## src/rtl/adc_spi_reader_if.sv

```systemverilog
// Signal bundle between the ADC SPI reader and its environment.
// master = reader side, slave = requester plus the ADC pins it talks to.
interface adc_spi_reader_if;
  logic       start_sample;
  logic       adc_miso;
  logic       adc_sclk;
  logic       adc_cs;
  logic [9:0] adc_data;
  logic       data_valid;
  logic       busy;

  modport master (
    input  start_sample, adc_miso,
    output adc_sclk, adc_cs, adc_data, data_valid, busy
  );

  modport slave (
    output start_sample, adc_miso,
    input  adc_sclk, adc_cs, adc_data, data_valid, busy
  );
endinterface

```

## src/rtl/adc_spi_reader.sv

```systemverilog
// Mode-0 SPI reader for an MCP3001-class 10-bit ADC: one 16-bit frame per
// accepted request, result presented with a single-cycle valid strobe.
module adc_spi_reader #(
  parameter int CLK_DIV    = 6,
  parameter int FRAME_BITS = 16
) (
  input  logic              clk,
  input  logic              nrst,
  adc_spi_reader_if.master  bus
);

  typedef enum logic [2:0] {IDLE, SETUP, SHIFT, DONE, HOLD} state_t;

  state_t                state, state_d;
  logic [7:0]            div_cnt, div_cnt_d;
  logic [4:0]            fall_cnt, fall_cnt_d;
  logic [FRAME_BITS-1:0] shift, shift_d;
  logic [1:0]            miso_sync;
  logic                  sclk_q, sclk_d;
  logic                  cs_q, cs_d;
  logic [9:0]            data_q, data_d;
  logic                  valid_q, valid_d;
  logic                  busy_q, busy_d;
  logic                  half_done;

  assign half_done = (div_cnt == 8'(CLK_DIV - 1));

  // NOTE: sequential state uses non-blocking assignments so every register
  // samples the pre-edge values of the others, independent of statement order.
  always_ff @(posedge clk or negedge nrst) begin
    if (!nrst) begin
      state     <= IDLE;
      div_cnt   <= '0;
      fall_cnt  <= '0;
      shift     <= '0;
      miso_sync <= '0;
      sclk_q    <= 1'b0;
      cs_q      <= 1'b1;
      data_q    <= '0;
      valid_q   <= 1'b0;
      busy_q    <= 1'b0;
    end else begin
      state     <= state_d;
      div_cnt   <= div_cnt_d;
      fall_cnt  <= fall_cnt_d;
      shift     <= shift_d;
      miso_sync <= {miso_sync[0], bus.adc_miso};
      sclk_q    <= sclk_d;
      cs_q      <= cs_d;
      data_q    <= data_d;
      valid_q   <= valid_d;
      busy_q    <= busy_d;
    end
  end

  always_comb begin
    // NOTE: every output of this block gets a default first, so no path can
    // leave a signal unassigned and infer a latch.
    state_d    = state;
    div_cnt_d  = div_cnt;
    fall_cnt_d = fall_cnt;
    shift_d    = shift;
    sclk_d     = sclk_q;
    cs_d       = cs_q;
    data_d     = data_q;
    valid_d    = 1'b0;
    busy_d     = busy_q;

    unique case (state)
      IDLE: begin
        if (bus.start_sample) begin
          state_d    = SETUP;
          cs_d       = 1'b0;
          busy_d     = 1'b1;
          div_cnt_d  = '0;
          fall_cnt_d = '0;
        end
      end
      SETUP: begin
        // CS-to-first-SCLK setup time, one half-period long.
        if (half_done) begin
          sclk_d    = 1'b1;
          div_cnt_d = '0;
          state_d   = SHIFT;
        end else begin
          div_cnt_d = div_cnt + 8'd1;
        end
      end
      SHIFT: begin
        if (half_done) begin
          div_cnt_d = '0;
          sclk_d    = ~sclk_q;
          // Sample at the end of the high phase; the ADC updates after the fall.
          if (sclk_q) begin
            shift_d    = {shift[FRAME_BITS-2:0], miso_sync[1]};
            fall_cnt_d = fall_cnt + 5'd1;
            if (fall_cnt == 5'(FRAME_BITS - 1)) state_d = DONE;
          end
        end else begin
          div_cnt_d = div_cnt + 8'd1;
        end
      end
      DONE: begin
        cs_d      = 1'b1;
        data_d    = shift[12:3];
        valid_d   = 1'b1;
        div_cnt_d = '0;
        state_d   = HOLD;
      end
      HOLD: begin
        if (half_done) begin
          busy_d  = 1'b0;
          state_d = IDLE;
        end else begin
          div_cnt_d = div_cnt + 8'd1;
        end
      end
      default: state_d = IDLE;
    endcase
  end

  assign bus.adc_sclk   = sclk_q;
  assign bus.adc_cs     = cs_q;
  assign bus.adc_data   = data_q;
  assign bus.data_valid = valid_q;
  assign bus.busy       = busy_q;

endmodule

```

## src/flat_wrapper.sv

```systemverilog
// flat-port wrapper written by rule: the top's interface ports become plain ports
module adc_spi_reader_flat 
#(
  parameter int CLK_DIV    = 6,
  parameter int FRAME_BITS = 16
)
  (clk, nrst, bus_start_sample, bus_adc_miso, bus_adc_sclk, bus_adc_cs, bus_adc_data, bus_data_valid, bus_busy);
  adc_spi_reader_if bus_i ();
  input  logic clk;
  input  logic nrst;
  input wire logic [$bits(bus_i.start_sample)-1:0] bus_start_sample;
  input wire logic [$bits(bus_i.adc_miso)-1:0] bus_adc_miso;
  output wire logic [$bits(bus_i.adc_sclk)-1:0] bus_adc_sclk;
  output wire logic [$bits(bus_i.adc_cs)-1:0] bus_adc_cs;
  output wire logic [$bits(bus_i.adc_data)-1:0] bus_adc_data;
  output wire logic [$bits(bus_i.data_valid)-1:0] bus_data_valid;
  output wire logic [$bits(bus_i.busy)-1:0] bus_busy;
  assign bus_i.start_sample = bus_start_sample;
  assign bus_i.adc_miso = bus_adc_miso;
  assign bus_adc_sclk = bus_i.adc_sclk;
  assign bus_adc_cs = bus_i.adc_cs;
  assign bus_adc_data = bus_i.adc_data;
  assign bus_data_valid = bus_i.data_valid;
  assign bus_busy = bus_i.busy;
  adc_spi_reader #(.CLK_DIV(CLK_DIV), .FRAME_BITS(FRAME_BITS)) u_core (.clk(clk), .nrst(nrst), .bus(bus_i));
endmodule
```

## config.mk

```make
export PLATFORM = asap7
export DESIGN_NAME = adc_spi_reader_flat
export DESIGN_NICKNAME = d
export VERILOG_FILES = /design/src/rtl/adc_spi_reader_if.sv /design/src/rtl/adc_spi_reader.sv /design/src/flat_wrapper.sv
export SDC_FILE = /design/constraint.sdc
export NUM_CORES = 1
export LEC_CHECK = 0
export BUFFER_PORTS_ARGS = -buffer_cell BUFx2_ASAP7_75t_R
export CAP_MARGIN = 20
export CORE_UTILIZATION = 47
export CORNER = TC
export CTS_CLUSTER_SIZE = 8
export DETAILED_ROUTE_END_ITERATION = 7
export PLACE_DENSITY = 0.67
export RECOVER_POWER = 25
export SETUP_SLACK_MARGIN = 2.0
export SYNTH_ARGS = -nofsm -noshare
export SYNTH_HDL_FRONTEND = slang
export SYNTH_SLANG_ARGS = --single-unit
```

## constraint.sdc

```tcl
# times in ps, capacitances in fF
create_clock -name clk -period 315 [get_ports clk]
set_input_delay 63 -clock clk [delete_from_list [all_inputs] [get_ports clk]]
set_output_delay 63 -clock clk [all_outputs]
set_load 1 [all_outputs]
```

==> results of run 1 <==
[final cells by class]
class                           count  area share
Timing Repair Buffer               23      0.0468
Clock buffer                        7      0.0164
Sequential cell                    45       0.456
Inverter                           27      0.0316
Multi-Input combinational cell    125       0.348
Clock inverter                      1     0.00195
Tie cell                           45      0.0526
Tap cell                           60      0.0468
[metrics by stage]
step | setup slack, ps | hold WS, ps
floorplan | 44.1 | 36.3
global placement | 47.6 | 48.9
detailed placement | 41.2 | 47.1
CTS | 40.0 | 1.19
global route | 30.4 | 16.2
finish | 38.1 | 19.8
[registers in the layout, indices dropped and copies added (netlist names)]
| signal | count |
|---|---|
| u_core.miso_sync | 2 |
| u_core.bus.adc_data | 10 |
| u_core.fall_cnt | 5 |
| u_core.bus.adc_cs | 1 |
| u_core.bus.adc_sclk | 1 |
| u_core.bus.busy | 1 |
| u_core.div_cnt | 8 |
| u_core.state | 3 |
| u_core.shift | 13 |
| u_core.bus.data_valid | 1 |
[worst reg2reg max path: cells and delay by family, from the launching register on]
family	cells	stage delay [ps]
AOI/OAI and AO/OA	1	23
buffers and inverters	1	39
DFF	1	83
and+or+nand+nor	3	115
[final timing paths]
path / startpoint / to / slack, ps / cells past startpoint
worst max-delay path: u_core.div_cnt[4] / u_core.shift[10] / 38 / 5
worst min-delay path: bus_adc_miso / u_core.miso_sync[0] / 20 / 2
min in group asynchronous: nrst / u_core.bus.adc_data[9] / 26 / 1
worst max register to register: u_core.div_cnt[4] / u_core.shift[10] / 38 / 5
max in group asynchronous: nrst / u_core.div_cnt[7] / 196 / 2
worst min register to register: u_core.miso_sync[0] / u_core.miso_sync[1] / 38 / 1
[kinds of logic (layout without fill, tap and decap cells)]
kind of cell    Yosys count  count (layout)  share of synthesized area
compound gates           62              62                      0.215
simple gates             62              62                      0.187
flops                    45              45                      0.534
buf+inv                  35              58                     0.0579
other cells               1              45                    0.00137
xor+xnor                  1               1                    0.00502
[per-layer routing]
metal,GRT usage,part of all wire
M2,0.145,0.40
M3,0.123,0.51
M4,0.0223,0.072
M5,0.0166,0.021
M6,0,0
M7,0,0
[repair_timing]
item | 4_1_cts | 5_1_grt
gates resized for setup | 0 | 0
hold buffers | 0 | 1
endpoints found under the hold margin | 0 | 1
endpoints found under the setup margin | 0 | 0
setup buffers | 0 | 0
[power groups by stage]
stage / clock (W) / sequential (W) / combinational (W)
finish: 0.0000846 / 0.000219 / 0.000226
global route: 0.0000908 / 0.000222 / 0.000241
CTS: 0.0000856 / 0.000219 / 0.000228
detailed placement: 0 / 0.000224 / 0.000227
global placement: 0 / 0.000224 / 0.000226
floorplan: 0 / 0.000215 / 0.000195
[Yosys cell counts]
library cell | instances | share of area
AND2x2 | 5 | 0.014
AND3x1 | 20 | 0.055
AND4x1 | 2 | 0.0064
AND5x2 | 2 | 0.018
AO21x1 | 5 | 0.014
AO32x1 | 3 | 0.011
AOI21x1 | 16 | 0.058
BUFx2 | 6 | 0.014
BUFx3 | 1 | 0.0027
BUFx6f | 1 | 0.0046
DFFASRHQNx1 | 45 | 0.53
INVx1 | 27 | 0.037
NAND2x1 | 17 | 0.047
NAND2x2 | 1 | 0.0046
NOR2x1 | 1 | 0.0027
NOR2x2 | 1 | 0.0046
OA211x2 | 7 | 0.026
OA21x2 | 17 | 0.054
OAI21x1 | 13 | 0.047
OAI22x1 | 1 | 0.0046
OR2x2 | 3 | 0.0082
OR3x1 | 9 | 0.025
OR4x1 | 1 | 0.0032
TIEHIx1 | 1 | 0.0014
XOR2x2 | 1 | 0.0050
==> metrics.csv, run 1 <==
metric;value;unit
min_path_type;in -> reg;
p_int;0.000329;W
synthesis.area;32.0;um^2
die-area;105;um^2
critPathMaxFanout;14;
drv_cap;0;
slowest_stage;DFFASRHQNx1;
fin_area;37.4;um^2
vias;2044;
synth_cell_types;25;
rows;30;
worst-slew-pin-transition;144;ps
outcome;finished clean;
via_per_inst;6.14;
syn_area_per_cell;0.155;um^2
slew_headroom;0.549;
cp_top_family;simple AND/OR/NAND/NOR gates;
cts_buffer_depth;2;
postLayoutCoreUtil;0.563;
ant_nets;0;
grt_pass1_vias;1853;
wl;485;um
fillers;361;
dp.cells;324;
final_cell_mix;DFFASRHQNx1, TIEHIx1, INVx1;
rsz0062_at_grt;no;
m2_length;192;um
drtIter0Drc;61;
max_freq;3610;MHz
vdd.ir_drop.worst;2850;uV
netSwitchingPower;0.000200;W
min_period_over_period;0.879;
hold_viol_final;0;
yosys_warnings;1;
setup_violations;0;
grt_max_degree;33;
worstSetupEndpointType;flip-flop;
die_y;10.2;um
tritoncts;built;
tns;0;ps
firstDrtPassIters;3;
io_pins;18;
dp_hpwl;342;um
routabilityCongestion;0.517;
wl_m4;35;um
wl_m3;247;um
core_region_area;66.5;um^2
drc;0;
grt_util_all_layers;0.0627;
seqPwrFrac;0.413;
critPathBufInv;1;
portBuffers;17;
syn_to_final_growth;17.0;%
p_per_area;14100;mW/mm^2
crit_chain;AND4x1 -> AND5x2 -> NAND2x2 -> BUFx3 -> AOI21x1;
initial_utilization;0.481;
final_nets;276;
die_w;10.2;um
required;352;ps
comb_power_share;0.427;
h-tree-depth;2;
drive_above_1_share;0.249;
instances_no_fill;333;
clock_skew;6.15;ps
synth_cells;206;
power;0.000529;W
path_clk_slew;37;ps
diodes;0;
ys_seq_area_frac;0.534;
grt_overflow_total;0;
worstSetupStartpointType;flip-flop;
cts_root_buffer;BUFx2;
post_dp_cell_area;36.7;um^2
p_leak;25.3;nW
multi_input_area;13.0;um^2
finalCriticalPeriod;277;ps
grt_first_pass_wirelength;842;um
clkPwrFrac;0.160;
slowest_delay;83;ps
drv_slew;0;
clock_latency;56;ps
regArea;17.1;um^2
cts.sinks;45;
switching_share;0.378;
cp.arrival;314;ps
cts_buffers;5;
wl_per_cell;1.46;um
crit_type;reg -> reg;
ys_ff_latch;45;
Note: power is estimated with default switching activity, not from simulation.
==> run 2: changes to the inputs <==
--- a/config.mk
+++ b/config.mk
@@ -7,11 +7,10 @@
 export LEC_CHECK = 0
 export BUFFER_PORTS_ARGS = -buffer_cell BUFx2_ASAP7_75t_R
 export CAP_MARGIN = 20
-export CORE_UTILIZATION = 47
+export CORE_UTILIZATION = 25
 export CORNER = TC
 export CTS_CLUSTER_SIZE = 8
 export DETAILED_ROUTE_END_ITERATION = 7
-export PLACE_DENSITY = 0.67
 export RECOVER_POWER = 25
 export SETUP_SLACK_MARGIN = 2.0
 export SYNTH_ARGS = -nofsm -noshare
==> run 2 against run 1 <==
Effect of this change: clock power increased by 16%; final cell count increased by 6.0%; sequential cell count unchanged; worst setup slack improved by 2.5 ps; non-clock buffer count decreased by 1; via count decreased by 1.6%; largest power group unchanged; critical endpoint is now u_core.shift[7].
==> metrics.csv, run 2 (same netlist as run 1, synthesis figures left out) <==
metric;value;unit
wl;521;um
clock_latency;57;ps
cts_root_buffer;BUFx4;
switching_share;0.371;
hold_path_depth;1;
wl_per_cell;1.48;um
io_pins;18;
regArea;17.1;um^2
portBuffers;17;
cp_top_family;simple AND/OR/NAND/NOR gates;
comb_power_share;0.416;
rsz0062_at_grt;no;
max_freq;3640;MHz
r2r_end;u_core.shift[7];
dp_hpwl;368;um
seqPwrFrac;0.403;
drive_above_1_share;0.244;
final_cell_mix;DFFASRHQNx1, TIEHIx1, INVx1;
clkPwrFrac;0.180;
reg2reg_slack;41;ps
fin_ws;40.6;ps
diodes;0;
drv_cap;0;
cp.depth;5;
cts_setup_buffers;0;
min_path_type;in -> reg;
drtIter0Drc;63;
cts.sinks;45;
regMostFlops;u_core.shift;
cts_buffers;5;
die_y;13.3;um
die-area;177;um^2
largest_reg_flops;13;
rows;41;
critPathBufInv;1;
path_clk_slew;25;ps
worst-slew-pin-transition;118;ps
critPathCapture;u_core.shift[7];
r2r_cells;5;
critPathMaxFanout;14;
routabilityCongestion;0.516;
outcome;finished clean;
grt_overflow_total;0;
p_leak;25.5;nW
fillers;566;
core_region_area;124;um^2
post-place-ws;41.0;ps
syn_to_final_growth;19.1;%
netSwitchingPower;0.000202;W
finalCriticalPeriod;274;ps
crit_type;reg -> reg;
grt_pass1_vias;1871;
initial_utilization;0.257;
power;0.000544;W
via_per_inst;5.70;
setup_violations;0;
grt_first_pass_wirelength;859;um
grt_util_all_layers;0.0372;
grt_max_degree;27;
cts_buffer_depth;2;
required;354;ps
slew_headroom;0.631;
ant_nets;0;
startpoint;u_core.div_cnt[4];
worstSetupStartpointType;flip-flop;
cp.arrival;314;ps
drv_slew;0;
vias;2011;
firstDrtPassIters;2;
vdd.ir_drop.worst;4800;uV
h-tree-depth;2;
hold_viol_final;0;
p_int;0.000342;W
crit_chain;AND4x1 -> AND5x2 -> NAND2x2 -> BUFx3 -> AOI21x1;
cts_resized;0;
min_period_over_period;0.871;
tns;0;ps
slowest_stage;DFFASRHQNx1;
clock_skew;3.23;ps
die_w;13.3;um
worstSetupEndpointType;flip-flop;
reg2reg_from;u_core.div_cnt[4];
final_nets;275;
hold_buffers;0;
slowest_delay;80;ps
p_per_area;14300;mW/mm^2
tritoncts;built;
multi_input_area;13.0;um^2
drc;0;
run 2: cell types whose count changed in the layout (fill, tap and decap cells not counted):
cell    delta
BUFx10     +1
BUFx8      -1
BUFx4      +5
BUFx2      -7
run 2: layer usage:
layer  track usage  vias up  wire, um
M7               0        -         0
M6               0        0         0
M5         0.00881        0         8
M4          0.0170       12        43
M3          0.0704       68       254
M2          0.0873     1149       215
M1               -      782         -
run 2: final cells by class:
type	instances	area share
Timing Repair Buffer	22	0.0440
Tap cell	82	0.0628
Multi-Input combinational cell	125	0.342
Tie cell	45	0.0517
Clock inverter	1	0.00191
Clock buffer	6	0.0188
Inverter	27	0.0310
Sequential cell	45	0.448
run 2: metrics by stage:
step	cells	util	hold WS, ps	area [um^2]
5_1_grt	353	0.306	1.85	38.1
3_5_place_dp	346	0.300	49.0	37.3
2_1_floorplan	250	-	36.3	33.9
4_1_cts	353	0.306	3.38	38.1
3_3_place_gp	346	0.300	47.9	37.3
6_report	353	0.306	4.19	38.1
run 2: worst min-delay path by stage:
stage,from,endpoint,slack [ps]
6_report,bus_adc_miso,u_core.miso_sync[0],4
5_1_grt,bus_adc_miso,u_core.miso_sync[0],2
4_1_cts,bus_adc_miso,u_core.miso_sync[0],3
3_5_place_dp,u_core.miso_sync[0],u_core.miso_sync[1],49
3_3_place_gp,u_core.miso_sync[0],u_core.miso_sync[1],48
2_1_floorplan,nrst,u_core.bus.adc_cs,36
run 2: power groups by stage:
stage	Clock (W)	Sequential, W	Combinational, W
6_report	0.0000981	0.000219	0.000227
5_1_grt	0.000105	0.000223	0.000241
4_1_cts	0.000100	0.000220	0.000229
3_5_place_dp	0	0.000224	0.000229
3_3_place_gp	0	0.000224	0.000227
2_1_floorplan	0	0.000215	0.000195
run 2: worst register-to-register path, stage by stage (launching register included):
cell,delay [ps]
DFFASRHQNx1,80
AND4x1,39
AND5x2,54
NAND2x2,22
BUFx3,39
AOI21x1,23
==> run 3: changes to the inputs <==
--- a/config.mk
+++ b/config.mk
@@ -9,6 +9,7 @@
 export CAP_MARGIN = 20
 export CORE_UTILIZATION = 25
 export CORNER = TC
+export CTS_BUF_LIST = BUFx4_ASAP7_75t_R BUFx8_ASAP7_75t_R
 export CTS_CLUSTER_SIZE = 8
 export DETAILED_ROUTE_END_ITERATION = 7
 export RECOVER_POWER = 25
==> run 3 against run 2 <==
Effect of this change: final cell count is the same; first-iteration DRC count shrank 9.5%; power is 2.4% lower; critical path depth unchanged; final area shrank 0.38%; via count increased by 0.25%; count of clock-buffer cells in the layout is 1 lower.
==> metrics.csv, run 3 (same netlist as run 1, synthesis figures left out) <==
metric;value;unit
tritoncts;built;
switching_share;0.379;
p_per_area;14000;mW/mm^2
regMostFlops;u_core.shift;
final_nets;275;
cts.sinks;45;
worstSetupEndpointType;flip-flop;
postLayoutCoreUtil;0.305;
r2r_cells;5;
slowest_delay;80;ps
largest_reg_flops;13;
worstHoldStart;bus_adc_miso;
p_int;0.000330;W
min_period_over_period;0.873;
portBuffers;17;
min_path_type;in -> reg;
post-place-ws;41.0;ps
setup_violations;0;
vias;2016;
diodes;0;
cts_buffers;5;
final_cell_mix;DFFASRHQNx1, TIEHIx1, INVx1;
grt_max_degree;27;
fin_ws;40.0;ps
outcome;finished clean;
h-tree-depth;2;
grt_util_all_layers;0.0371;
die_w;13.3;um
reg2reg_from;u_core.div_cnt[4];
path_clk_slew;25;ps
clock_latency;57;ps
cts_root_buffer;BUFx4;
min_to;u_core.miso_sync[0];
die_y;13.3;um
drive_above_1_share;0.244;
rsz0062_at_grt;no;
syn_to_final_growth;18.7;%
vdd.ir_drop.worst;4790;uV
post_dp_cell_area;37.3;um^2
critPathMaxFanout;14;
clkPwrFrac;0.161;
wl_per_cell;1.47;um
slowest_stage;DFFASRHQNx1;
fin_area;37.9;um^2
cts_setup_buffers;0;
drc;0;
worstSetupStartpointType;flip-flop;
max_freq;3640;MHz
rows;41;
grt_pass1_vias;1866;
startpoint;u_core.div_cnt[4];
comb_power_share;0.426;
routabilityCongestion;0.516;
hold_viol_final;0;
worst-slew-pin-transition;118;ps
required;354;ps
slew_headroom;0.631;
p_leak;25.3;nW
seqPwrFrac;0.413;
finalCriticalPeriod;275;ps
cp.arrival;314;ps
die-area;177;um^2
firstDrtPassIters;2;
netSwitchingPower;0.000201;W
reg2reg_slack;40;ps
drv_slew;0;
core_region_area;124;um^2
hold_path_depth;1;
hold_buffers;0;
cts_buffer_depth;2;
r2r_end;u_core.shift[7];
wl;519;um
crit_type;reg -> reg;
cts_resized;0;
drv_cap;0;
clock_skew;3.46;ps
dp_hpwl;368;um
initial_utilization;0.257;
via_per_inst;5.71;
tns;0;ps
ant_nets;0;
drtIter0Drc;57;
io_pins;18;
grt_overflow_total;0;
grt_first_pass_wirelength;856;um
crit_chain;AND4x1 -> AND5x2 -> NAND2x2 -> BUFx3 -> AOI21x1;
==> run 3: cell types whose count changed in the layout (fill, tap and decap cells not counted), sizes merged <==
cell	change
BUF	-1
INV	+1
==> run 3: worst max path at each step <==
stage | to | slack [ps]
2_1_floorplan | u_core.fall_cnt[2] | 44
3_3_place_gp | u_core.shift[10] | 46
3_5_place_dp | u_core.shift[0] | 41
4_1_cts | u_core.div_cnt[1] | 42
5_1_grt | u_core.bus.adc_data[5] | 35
6_report | u_core.shift[7] | 40
==> run 3: power groups by stage <==
stage               registers, W  logic [W]  clock network [W]
floorplan               0.000215   0.000195                  0
global placement        0.000224   0.000227                  0
detailed placement      0.000224   0.000229                  0
CTS                     0.000220   0.000229          0.0000875
global route            0.000223   0.000241          0.0000921
finish                  0.000219   0.000226          0.0000855
==> run 3: cell type report <==
class                      count  area [um^2]
tie                           45         1.97
clock buffer                   5        0.510
tap                           82         2.39
clock inverter                 2        0.131
inverter                      27         1.18
sequential                    45         17.1
timing repair buffer          22         1.68
fill                         568         86.4
multi-input combinational    125         13.0
==> run 3: metrics by stage <==
stage	hold slack, ps	std cells	power, W
floorplan	36.3	250	0.000409
global placement	47.9	346	0.000450
detailed placement	49.0	346	0.000452
CTS	3.27	353	0.000537
global route	1.75	353	0.000556
finish	4.29	353	0.000531
==> run 3: worst max-delay path: cells and delay by family, from the launching register on <==
kind	cells	cell delay, ps
compound gates	1	18
flops	1	80
buf+inv	1	39
simple gates	3	114
==> run 3: routing by layer <==
layer  up-vias  wire [um]  GRT usage
M7           -          0          0
M3          71        253     0.0702
M5           0          7    0.00881
M1         782          -          -
M2        1151        213     0.0868
M4          12         44     0.0170
M6           0          0          0
